## src/rtl/weight_pkg.sv

```systemverilog
// weight_pkg: shared widths, weight type and controller state encoding
package weight_pkg;
    localparam int W_WIDTH    = 10;
    localparam int ADDR_WIDTH = 7;
    localparam int RAM_DEPTH  = 65;
    typedef logic signed [W_WIDTH-1:0] weight_t;
    typedef enum logic [2:0] {
        IDLE = 3'd0,
        INIT = 3'd1,
        RD   = 3'd2,
        DW   = 3'd3,
        WR   = 3'd4,
        FIN  = 3'd5
    } ctrl_state_t;
endpackage

```

## src/rtl/sat_add_w.sv

```systemverilog
// sat_add_w: 10-bit signed add clamped to [-512, 511]
module sat_add_w
    import weight_pkg::*;
(
    input  logic signed [W_WIDTH-1:0] a,
    input  logic signed [W_WIDTH-1:0] b,
    output logic signed [W_WIDTH-1:0] y
);
    logic signed [W_WIDTH:0] sum;
    always_comb begin
        sum = {a[W_WIDTH-1], a} + {b[W_WIDTH-1], b};
        y = (sum[W_WIDTH] != sum[W_WIDTH-1]) ? (sum[W_WIDTH] ? 10'sh200 : 10'sh1FF) : sum[W_WIDTH-1:0];
    end
endmodule

```

## src/rtl/weight_update_ctrl.sv

```systemverilog
// weight_update_ctrl: sequences weight RAM randomise and burst read-modify-write updates
module weight_update_ctrl
    import weight_pkg::*;
#(
    parameter int N           = 10,
    parameter int NUM_WORDS   = 60,
    parameter int INIT_CYCLES = 65
) (
    input  logic                   Clock,
    input  logic                   Rst,
    input  logic                   start,
    input  logic                   init_req,
    input  logic [N*W_WIDTH-1:0]   delta,
    input  logic                   delta_valid,
    output logic                   delta_ready,
    output logic                   busy,
    output logic                   done,
    output logic                   ram_In,
    output logic                   ram_WE,
    output logic [ADDR_WIDTH-1:0]  ram_Address,
    output logic [N*W_WIDTH-1:0]   ram_D,
    input  logic [N*W_WIDTH-1:0]   ram_Q
);
    localparam logic [ADDR_WIDTH-1:0] LAST = ADDR_WIDTH'(NUM_WORDS - N);
    localparam logic [7:0] INIT_LAST = 8'(INIT_CYCLES - 1);
    ctrl_state_t state, nxt;
    logic [ADDR_WIDTH-1:0] base, base_nxt;
    logic [7:0] init_cnt;
    logic [N*W_WIDTH-1:0] sum;
    logic accept;
    assign accept = (state == DW) && delta_ready && delta_valid;
    for (genvar i = 0; i < N; i++) begin : g_lane
        sat_add_w u_add (
            .a(ram_Q[i*W_WIDTH +: W_WIDTH]),
            .b(delta[i*W_WIDTH +: W_WIDTH]),
            .y(sum[i*W_WIDTH +: W_WIDTH])
        );
    end
    always_comb begin
        nxt = state;
        base_nxt = base;
        case (state)
            IDLE: begin
                if (init_req) nxt = INIT;
                else if (start) begin
                    nxt = RD;
                    base_nxt = '0;
                end
            end
            INIT: nxt = (init_cnt == INIT_LAST) ? FIN : INIT;
            RD: nxt = DW;
            DW: nxt = accept ? WR : DW;
            WR: begin
                if (base == LAST) nxt = FIN;
                else begin
                    nxt = RD;
                    base_nxt = base + ADDR_WIDTH'(N);
                end
            end
            default: nxt = IDLE;
        endcase
    end
    // outputs are registered from the next state so they line up with the state they describe
    always_ff @(posedge Clock or negedge Rst) begin
        if (!Rst) begin
            state <= IDLE;
            base <= '0;
            init_cnt <= '0;
            busy <= 1'b0;
            done <= 1'b0;
            ram_In <= 1'b0;
            ram_WE <= 1'b0;
            delta_ready <= 1'b0;
            ram_Address <= '0;
            ram_D <= '0;
        end else begin
            state <= nxt;
            base <= base_nxt;
            init_cnt <= (state == INIT) ? init_cnt + 8'd1 : '0;
            busy <= nxt inside {INIT, RD, DW, WR};
            done <= nxt == FIN;
            ram_In <= nxt == INIT;
            ram_WE <= nxt == WR;
            delta_ready <= nxt == DW;
            ram_Address <= (nxt inside {RD, DW, WR}) ? base_nxt : '0;
            if (accept) ram_D <= sum;
        end
    end
endmodule

```

## config.mk

```make
export PLATFORM = ihp-sg13g2
export DESIGN_NAME = weight_update_ctrl
export DESIGN_NICKNAME = d
export VERILOG_FILES = /design/src/rtl/weight_pkg.sv /design/src/rtl/sat_add_w.sv /design/src/rtl/weight_update_ctrl.sv
export SDC_FILE = /design/constraint.sdc
export NUM_CORES = 1
export LEC_CHECK = 0
export ABC_CLOCK_PERIOD_IN_PS = 3700
export BUFFER_PORTS_ARGS = -buffer_cell sg13g2_buf_2
export CAP_MARGIN = 15
export CORE_MARGIN = 24
export CORE_UTILIZATION = 50
export CTS_CLUSTER_SIZE = 7
export DETAILED_ROUTE_END_ITERATION = 16
export PLACE_DENSITY = 0.78
export SYNTH_ARGS = -nofsm -noshare
export SYNTH_HDL_FRONTEND = slang
export SYNTH_SLANG_ARGS = --single-unit
```

## constraint.sdc

```tcl
create_clock -name Clock -period 3.7 [get_ports Clock]
set_clock_uncertainty 0.1 [all_clocks]
set_input_delay 0.37 -clock Clock [delete_from_list [all_inputs] [get_ports Clock]]
set_output_delay 0.37 -clock Clock [all_outputs]
set_load 0.005 [all_outputs]
```

==> out/results.tsv, run 1 <==
metric	value	unit
clock buffer depth	3	
antenna violations before repair	0	
CTS clk-pin slew, worst paths	0.02	ns
fin crit share	0.5479	
Arr. time, crit path	2.16	ns
min cycle time layout	2.027	ns
drc violations	0	
Mapped Nets	1421	
RSZ-0062 raised after global routing	no	
Worst-Skew Late Latency	0.37	ns
count of different cell masters after synthesis	34	
Setup Buffers After CTS	0	
Final HPWL DP	34920	um
crit path launch type	flop	
CTS tree	done	
worst-margin pin slew	0.5614	ns
layout cell share with drive strength beyond 1	0.2437	
Final #Nets	1789	
GRT Util Overall	0.1005	
area grow syn2layout	25.70	%
# setup viols final	0	
Die X	231.9	um
DIE HEIGHT	231.9	um
kind of critical path	reg -> reg	
Yosys warnings	1	
drt first pass iters	5	
setup ws final	1.673	ns
Worst VDD drop	10.17	mV
Initial Util	0.5177	
Tapcells	0	
Final Hold Violating Endpoints	0	
outcome	complete, but fails checks	
io pins	317	
TritonCTS sink count	130	
via count	9396	
TritonCTS Buffers	49	
required time worst endpoint	3.83	ns
headroom to the max-slew limit	0.7761	
setup TNS	0	ns
vias in the first global route	9495	
placed inst area	0.01974	mm2
startpoint of the worst hold path	delta[69]	
#FFs+latches synth	130	
commonest non-fill, non-tap cell in the layout	buf_2	
gp weighted congestion	0.6153	
number of max-cap violations	0	
sequential area share after synthesis	0.3767	
FMAX	493.3	MHz
DIE AREA	0.05378	mm2
Final ANT Viol Nets	0	
via-per-instance ratio	5.932	
root buf cell	buf_8	
Core ar.	0.03266	mm2
n_diodes	0	
P per Cell Area	289.7	mW/mm2
HP Class	in -> reg	
violated checks	max-fanout violations	
# H-tree levels	5	
Post-Syn Area	0.01691	mm2
Final Max Tran Viols	0	
leak pwr	0.8527	uW
Avg Inst Size Synth	13.90	um2
CP Capture Type	flop	
CP Max Fanout	8	
fin area	0.02125	mm2
worst slack at placement	1.564	ns
hold path depth	3	
initial DRC count	473	
largest net degree at the start of global routing	17	
smallest hold slack	0.1281	ns
DR WL/cell	26.47	um
most used cells in the layout excluding fill and tap cells	buf_2, nand2_1, dfrbpq_1	
Overflow after GRT	0	
Port Buffers	316	
Post-Route WL	41920	um
max-fanout violation count	1	
FF-to-FF path depth	8	
Worst Setup SP	state[0]	
Post-CTS Hold Fix Bufs	0	
gate count after technology mapping	1216	
first-pass GRT wire length	63450	um
R2R Path Start	state[0]	
fillcell total	1720	
Rows	47	
post-cts sizing count	0	
metal layers:
metal / track usage / vias up / wire, um
Metal5: 0 / - / 0
Metal1: - / 4967 / -
Metal3: 0.1572 / 197 / 18190
Metal2: 0.2528 / 4232 / 22340
Metal4: 0.002412 / 0 / 1391
worst paths after layout:
| kind | to | slack [ns] |
|---|---|---|
| worst min register to register | ram_D[72] | 0.18 |
| max in group asynchronous | ram_D[85] | 2.42 |
| worst max register to register | ram_D[91] | 1.67 |
| worst max-delay path | ram_D[91] | 1.67 |
| min in group asynchronous | ram_In | 0.15 |
| worst min-delay path | ram_D[69] | 0.13 |
flip-flops by register name, indices dropped and copies added, names as in the netlist:
name,count
base,7
busy,1
delta_ready,1
done,1
init_cnt,8
ram_Address,7
ram_D,100
ram_In,1
ram_WE,1
state,3
per-stage QoR:
step,std cells,utilization,power [uW]
6_report,1584,0.6507,6158
5_1_grt,1584,0.6507,6474
4_1_cts,1584,0.6507,6201
3_5_place_dp,1533,0.6044,4378
3_3_place_gp,1533,0.6044,4338
2_1_floorplan,1216,-,3585
power breakdown:
group	internal (uW)	switching [uW]	total (uW)
Combinational	731	798	1530
Sequential	2630	197	2830
Clock	1280	520	1800
logic make-up after synthesis:
family / count (synthesis) / share of synthesized area
simple gates: 463 / 0.2328
buf+inv: 162 / 0.06032
mux: 3 / 0.003220
xor+xnor: 161 / 0.1382
flops: 130 / 0.3767
compound gates: 297 / 0.1887
critical path, stage by stage, from the launching register on:
cell and delay, ns:
dfrbpq_1 0.21, nor2b_1 0.19, nand4_1 0.37, buf_1 0.22, buf_1 0.17, buf_1 0.18, buf_1 0.18, buf_1 0.16
a22oi_1 0.10
Yosys cell counts:
master    instances  area share
nor3_2            7      0.0068
mux2_1            3      0.0032
nand2_1         133       0.057
inv_1           110       0.035
xnor2_1         114       0.098
nand4_1           7      0.0045
nor2b_1          17      0.0091
and4_1            1     0.00086
buf_1            39       0.017
a221oi_1         48       0.041
and2_1           39       0.021
and3_1            6      0.0045
buf_8             1      0.0014
or2_2             3      0.0019
a21oi_2           7      0.0060
buf_4             1     0.00086
or3_1             6      0.0045
a21o_1           18       0.014
dfrbpq_1        130        0.38
nor3_1           31       0.017
nor2_2            2      0.0013
or3_2             1     0.00086
nor4_1            9      0.0058
nand3_1          24       0.013
nor4_2            1      0.0013
a21oi_1          57       0.031
buf_2            11      0.0059
nand2b_1         29       0.016
xor2_1           47       0.040
a22oi_1          74       0.047
o21ai_1          93       0.050
or2_1            30       0.016
nor2_1          111       0.048
nand3b_1          6      0.0045
final cells by class:
type | count | area, um2 | area share
clock inverters | 2 | 10.89 | 0.0005122
repair buffers | 369 | 3251 | 0.1530
flip-flops and latches | 130 | 6369 | 0.2996
multi-input cells | 924 | 9520 | 0.4479
clock buffers | 49 | 1504 | 0.07077
inverters | 110 | 598.8 | 0.02817
(Power assumes the default switching activity.)
==> run 2, diff against run 1 <==
- ABC_CLOCK_PERIOD_IN_PS: 3700 -> 2100
- clock period: 3.7 -> 2.1 ns (I/O delays scaled with it)
==> run 2 against run 1 <==
Compared with the run above: via count up 4.1%; final area up 2.2%; highest routed layer unchanged; the flow still finishes with violations (max-fanout violations); combinational power up 82%; die area unchanged; largest power group unchanged; first-iteration DRC count up 21%.
==> out/results.tsv, run 2 (synthesis results as in run 1) <==
metric	value	unit
vias in the first global route	9595	
Initial Util	0.5177	
smallest hold slack	0.02393	ns
Metal4 WL	1713	um
Final ANT Viol Nets	0	
Worst VDD drop	8.157	mV
Post-Route WL	43210	um
DIE HEIGHT	231.9	um
hold path depth	4	
startpoint of the worst hold path	ram_Q[99]	
Final Hold Violating Endpoints	0	
terminus of the critical flop-to-flop path	ram_D[69]	
Arr. time, crit path	2.17	ns
FMAX	494.0	MHz
Final Max Tran Viols	0	
drc violations	0	
fin crit share	0.9640	
GRT Util Overall	0.1026	
violated checks	max-fanout violations	
initial DRC count	574	
DIE AREA	0.05378	mm2
Metal3 WL	18680	um
most used cells in the layout excluding fill and tap cells	buf_2, nand2_1, dfrbpq_1	
register with the most flip-flops	ram_D	
# setup viols final	0	
min cycle time layout	2.024	ns
CTS clk-pin slew, worst paths	0.02	ns
CP Max Fanout	6	
worst slack at placement	0.1389	ns
io pins	317	
R2R setup slack	0.23	ns
number of max-cap violations	0	
clock buffer depth	3	
area grow syn2layout	28.43	%
Core ar.	0.03266	mm2
TritonCTS sink count	130	
R2R Path Start	state[0]	
n_diodes	0	
required time worst endpoint	2.24	ns
area occupied by multi-input gates	0.009533	mm2
Worst-Skew Late Latency	0.37	ns
worst-margin pin slew	0.3641	ns
antenna violations before repair	0	
via count	9782	
leak pwr	0.8338	uW
first-pass GRT wire length	64680	um
DRT Metal2 WL	22810	um
top layer in use	Metal4	
crit path launch type	primary input	
Cells after DPL	1537	
FF-to-FF path depth	8	
Rows	47	
P per Cell Area	503.9	mW/mm2
Worst Hold End	ram_D[97]	
gp weighted congestion	0.6179	
Final HPWL DP	35120	um
root buf cell	buf_8	
DR WL/cell	26.75	um
Overflow after GRT	0	
CP Capture Type	flop	
Final #Nets	1820	
layout cell share with drive strength beyond 1	0.2421	
Sequential Area	0.006369	mm2
drt first pass iters	5	
setup ws final	0.07555	ns
# H-tree levels	5	
TritonCTS Buffers	49	
Tapcells	0	
headroom to the max-slew limit	0.8548	
biggest regs	ram_D: 100 flops, init_cnt: 8 flops	
max-fanout violation count	1	
Final Power	10940	uW
via-per-instance ratio	6.057	
RSZ-0062 raised after global routing	yes	
fin area	0.02171	mm2
fillcell total	1670	
Non-Filler Instances	1615	
CTS tree	done	
Largest register FFs	100	
Die X	231.9	um
commonest non-fill, non-tap cell in the layout	buf_2	
HP Class	in -> reg	
kind of critical path	in -> reg	
Port Buffers	316	
largest net degree at the start of global routing	17	
outcome	complete, but fails checks	
placed inst area	0.01977	mm2
[run 2: cell types whose count changed in the layout (fill, tap and decap cells not counted)]
| cell | delta |
|---|---|
| dlygate4sd3_1 | +24 |
| buf_1 | +4 |
| buf_2 | +3 |
| a21oi_1 | -1 |
| a21oi_2 | +1 |
| nor3_1 | -1 |
| nor3_2 | +1 |
[run 2: timing repair]
action / 4_1_cts / 5_1_grt
endpoints found under the setup margin: 0 / 2
setup buffers: 0 / 3
endpoints found under the hold margin: 13 / 0
resized for setup: 0 / 2
hold buffers: 24 / 0
[run 2: worst max-delay path by stage]
stage,cells past startpoint,end,from
6_report,13,ram_D[69],ram_Q[61]
5_1_grt,13,ram_D[69],ram_Q[61]
4_1_cts,12,ram_D[69],ram_Q[61]
3_5_place_dp,10,ram_D[60],ram_Q[61]
3_3_place_gp,10,ram_D[62],ram_Q[61]
2_1_floorplan,10,ram_D[7],ram_Q[1]
[run 2: final cells by class]
type,count,area share
multi-input combinational,924,0.4390
sequential,130,0.2933
timing repair buffer,400,0.1704
clock buffer,49,0.06927
inverter,110,0.02757
clock inverter,2,0.0005013
[run 2: critical path, stage by stage]
cell,delay (ns)
buf_2,0.07
a22oi_1,0.11
nor3_1,0.08
o21ai_1,0.17
a21o_1,0.15
a22oi_1,0.07
buf_2,0.12
nor2_1,0.11
or2_1,0.13
a21oi_1,0.07
dlygate4sd3_1,0.40
o21ai_1,0.09
dlygate4sd3_1,0.39
[run 2: metal layers]
metal	global-route usage	vias to the layer above
Metal5	0	-
Metal3	0.1582	272
Metal2	0.2614	4481
Metal1	-	5029
Metal4	0.002171	0
[run 2: power breakdown]
group	switching (uW)	internal [uW]	total, uW
logic	1450	1340	2780
clock network	915	2260	3170
registers	349	4640	4990
[run 2: through the flow]
stage	TNS (ns)	util
final	0	0.6649
after global routing	-0.03312	0.6649
after CTS	0	0.6637
after detailed placement	0	0.6054
after floorplan	0	-
after global placement	0	0.6054
==> run 3, diff against run 2 <==
- GPL_TIMING_DRIVEN: default -> 0
==> run 3 against run 2 <==
Compared with the run above: the run still ends with max-fanout violations unresolved; sequential power fell by 0.8%; register-to-register slack got worse by 0.02 ns; maximum frequency fell by 1.6%; non-clock buffer count up 23; sequential share of layout area is 0.25 points lower; critical path depth unchanged; utilization is 0.58 points higher; final area up 0.87%; sequential cell count unchanged; largest cell class unchanged; largest power group unchanged.
==> out/results.tsv, run 3 (synthesis results as in run 1) <==
metric	value	unit
Final #Nets	1843	
TritonCTS Buffers	49	
R2R setup slack	0.21	ns
Final Max Tran Viols	0	
setup ws final	0.04288	ns
Post-Route WL	45960	um
leak pwr	0.8241	uW
Final Hold Violating Endpoints	0	
Core ar.	0.03266	mm2
required time worst endpoint	2.23	ns
Cells after DPL	1563	
GRT Util Overall	0.1096	
placed inst area	0.01997	mm2
Worst VDD drop	11.18	mV
CP Capture Type	flop	
CP Max Fanout	6	
min cycle time layout	2.057	ns
crit path launch type	primary input	
drc violations	0	
fin area	0.02190	mm2
n_diodes	0	
CTS clk-pin slew, worst paths	0.03	ns
headroom to the max-slew limit	0.8603	
gp weighted congestion	0.6056	
# setup viols final	0	
DR WL/cell	28.06	um
Worst-Skew Late Latency	0.37	ns
io pins	317	
CTS tree	done	
fin crit share	0.9796	
Final ANT Viol Nets	0	
violated checks	max-fanout violations	
hold path depth	4	
# H-tree levels	5	
HP Class	in -> reg	
most used cells in the layout excluding fill and tap cells	buf_2, nand2_1, dfrbpq_1	
Critical Path Slowest Stage Cell	dlygate4sd3_1	
Tapcells	0	
P per Cell Area	503.8	mW/mm2
Initial Util	0.5177	
Non-Filler Instances	1638	
area grow syn2layout	29.54	%
clock buffer depth	3	
largest net degree at the start of global routing	17	
Final HPWL DP	37360	um
via count	9850	
root buf cell	buf_8	
worst path cell trace	dlygate4sd3_1, buf_2, a22oi_1, nor3_2, o21ai_1, a21o_1, a22oi_1, buf_2, a21oi_1, or2_1, a21oi_1, dlygate4sd3_1, o21ai_1	
Final Core Density	0.6706	
DIE HEIGHT	231.9	um
number of max-cap violations	0	
smallest hold slack	0.009067	ns
biggest regs	ram_D: 100 flops, init_cnt: 8 flops	
FMAX	486.1	MHz
Port Buffers	301	
worst-margin pin slew	0.3504	ns
Overflow after GRT	0	
Arr. time, crit path	2.19	ns
CP max stage delay	0.39	ns
FF-to-FF path depth	9	
commonest non-fill, non-tap cell in the layout	buf_2	
drt first pass iters	4	
TritonCTS sink count	130	
via-per-instance ratio	6.013	
Rows	47	
max-fanout violation count	1	
vias in the first global route	9760	
Largest register FFs	100	
register with the most flip-flops	ram_D	
layout cell share with drive strength beyond 1	0.2381	
first-pass GRT wire length	68010	um
Die X	231.9	um
antenna violations before repair	0	
worst slack at placement	-0.3096	ns
initial DRC count	523	
outcome	complete, but fails checks	
DIE AREA	0.05378	mm2
kind of critical path	in -> reg	
## run 3: cell types whose count changed in the layout (fill, tap and decap cells not counted), sizes merged
cell and delta:
dlygate4sd3 -1, buf +24
## run 3: per-stage QoR
stage,setup TNS (ns),power (uW)
floorplan,0,6316
global placement,-7.464,7671
detailed placement,-7.526,7808
CTS,0,11070
global route,-0.02303,11560
finish,0,11040
## run 3: cell type report
cell class | count | area, um2
Sequential cell | 130 | 6369
Multi-Input combinational cell | 924 | 9527
Fill cell | 1662 | 10760
Clock buffer | 49 | 1504
Timing Repair Buffer | 371 | 3471
Inverter | 110 | 598.8
Buffer | 52 | 422.8
Clock inverter | 2 | 10.89
## run 3: final timing paths
check                      startpoint   endpoint
hold reg to reg             ram_D[99]  ram_D[99]
max in group asynchronous         Rst  ram_D[21]
min in group asynchronous         Rst  ram_D[69]
hold / removal              ram_Q[20]  ram_D[20]
setup / recovery            ram_Q[60]  ram_D[69]
setup reg to reg             state[2]  ram_D[75]
## run 3: critical path: cells and delay by family
kind	cells	cell delay, ns
buffers and inverters	4	0.96
AOI/OAI and AO/OA	7	0.81
and+or+nand+nor	2	0.21
## run 3: per-layer routing
| metal | vias to the layer above | share of wire | wire [um] | track usage |
|---|---|---|---|---|
| Metal1 | 5090 | - | - | - |
| Metal5 | - | 0.000044 | 2 | 0 |
| Metal2 | 4492 | 0.51 | 23570 | 0.2681 |
| Metal4 | 2 | 0.044 | 2045 | 0.006673 |
| Metal3 | 266 | 0.44 | 20340 | 0.1742 |
## run 3: power by group
group	total [uW]	switching, uW	internal (uW)
Sequential	4950	318	4640
Combinational	2880	1520	1370
Clock	3200	940	2260
## run 3: what timing repair did
item / 4_1_cts / 5_1_grt
hold buffers: 21 / 2
gates cloned: 0 / 0
setup buffers: 0 / 1
gates resized for setup: 4 / 5
setup endpoints to repair: 50 / 49
hold endpoints to repair: 11 / 1
pin swaps: 0 / 1
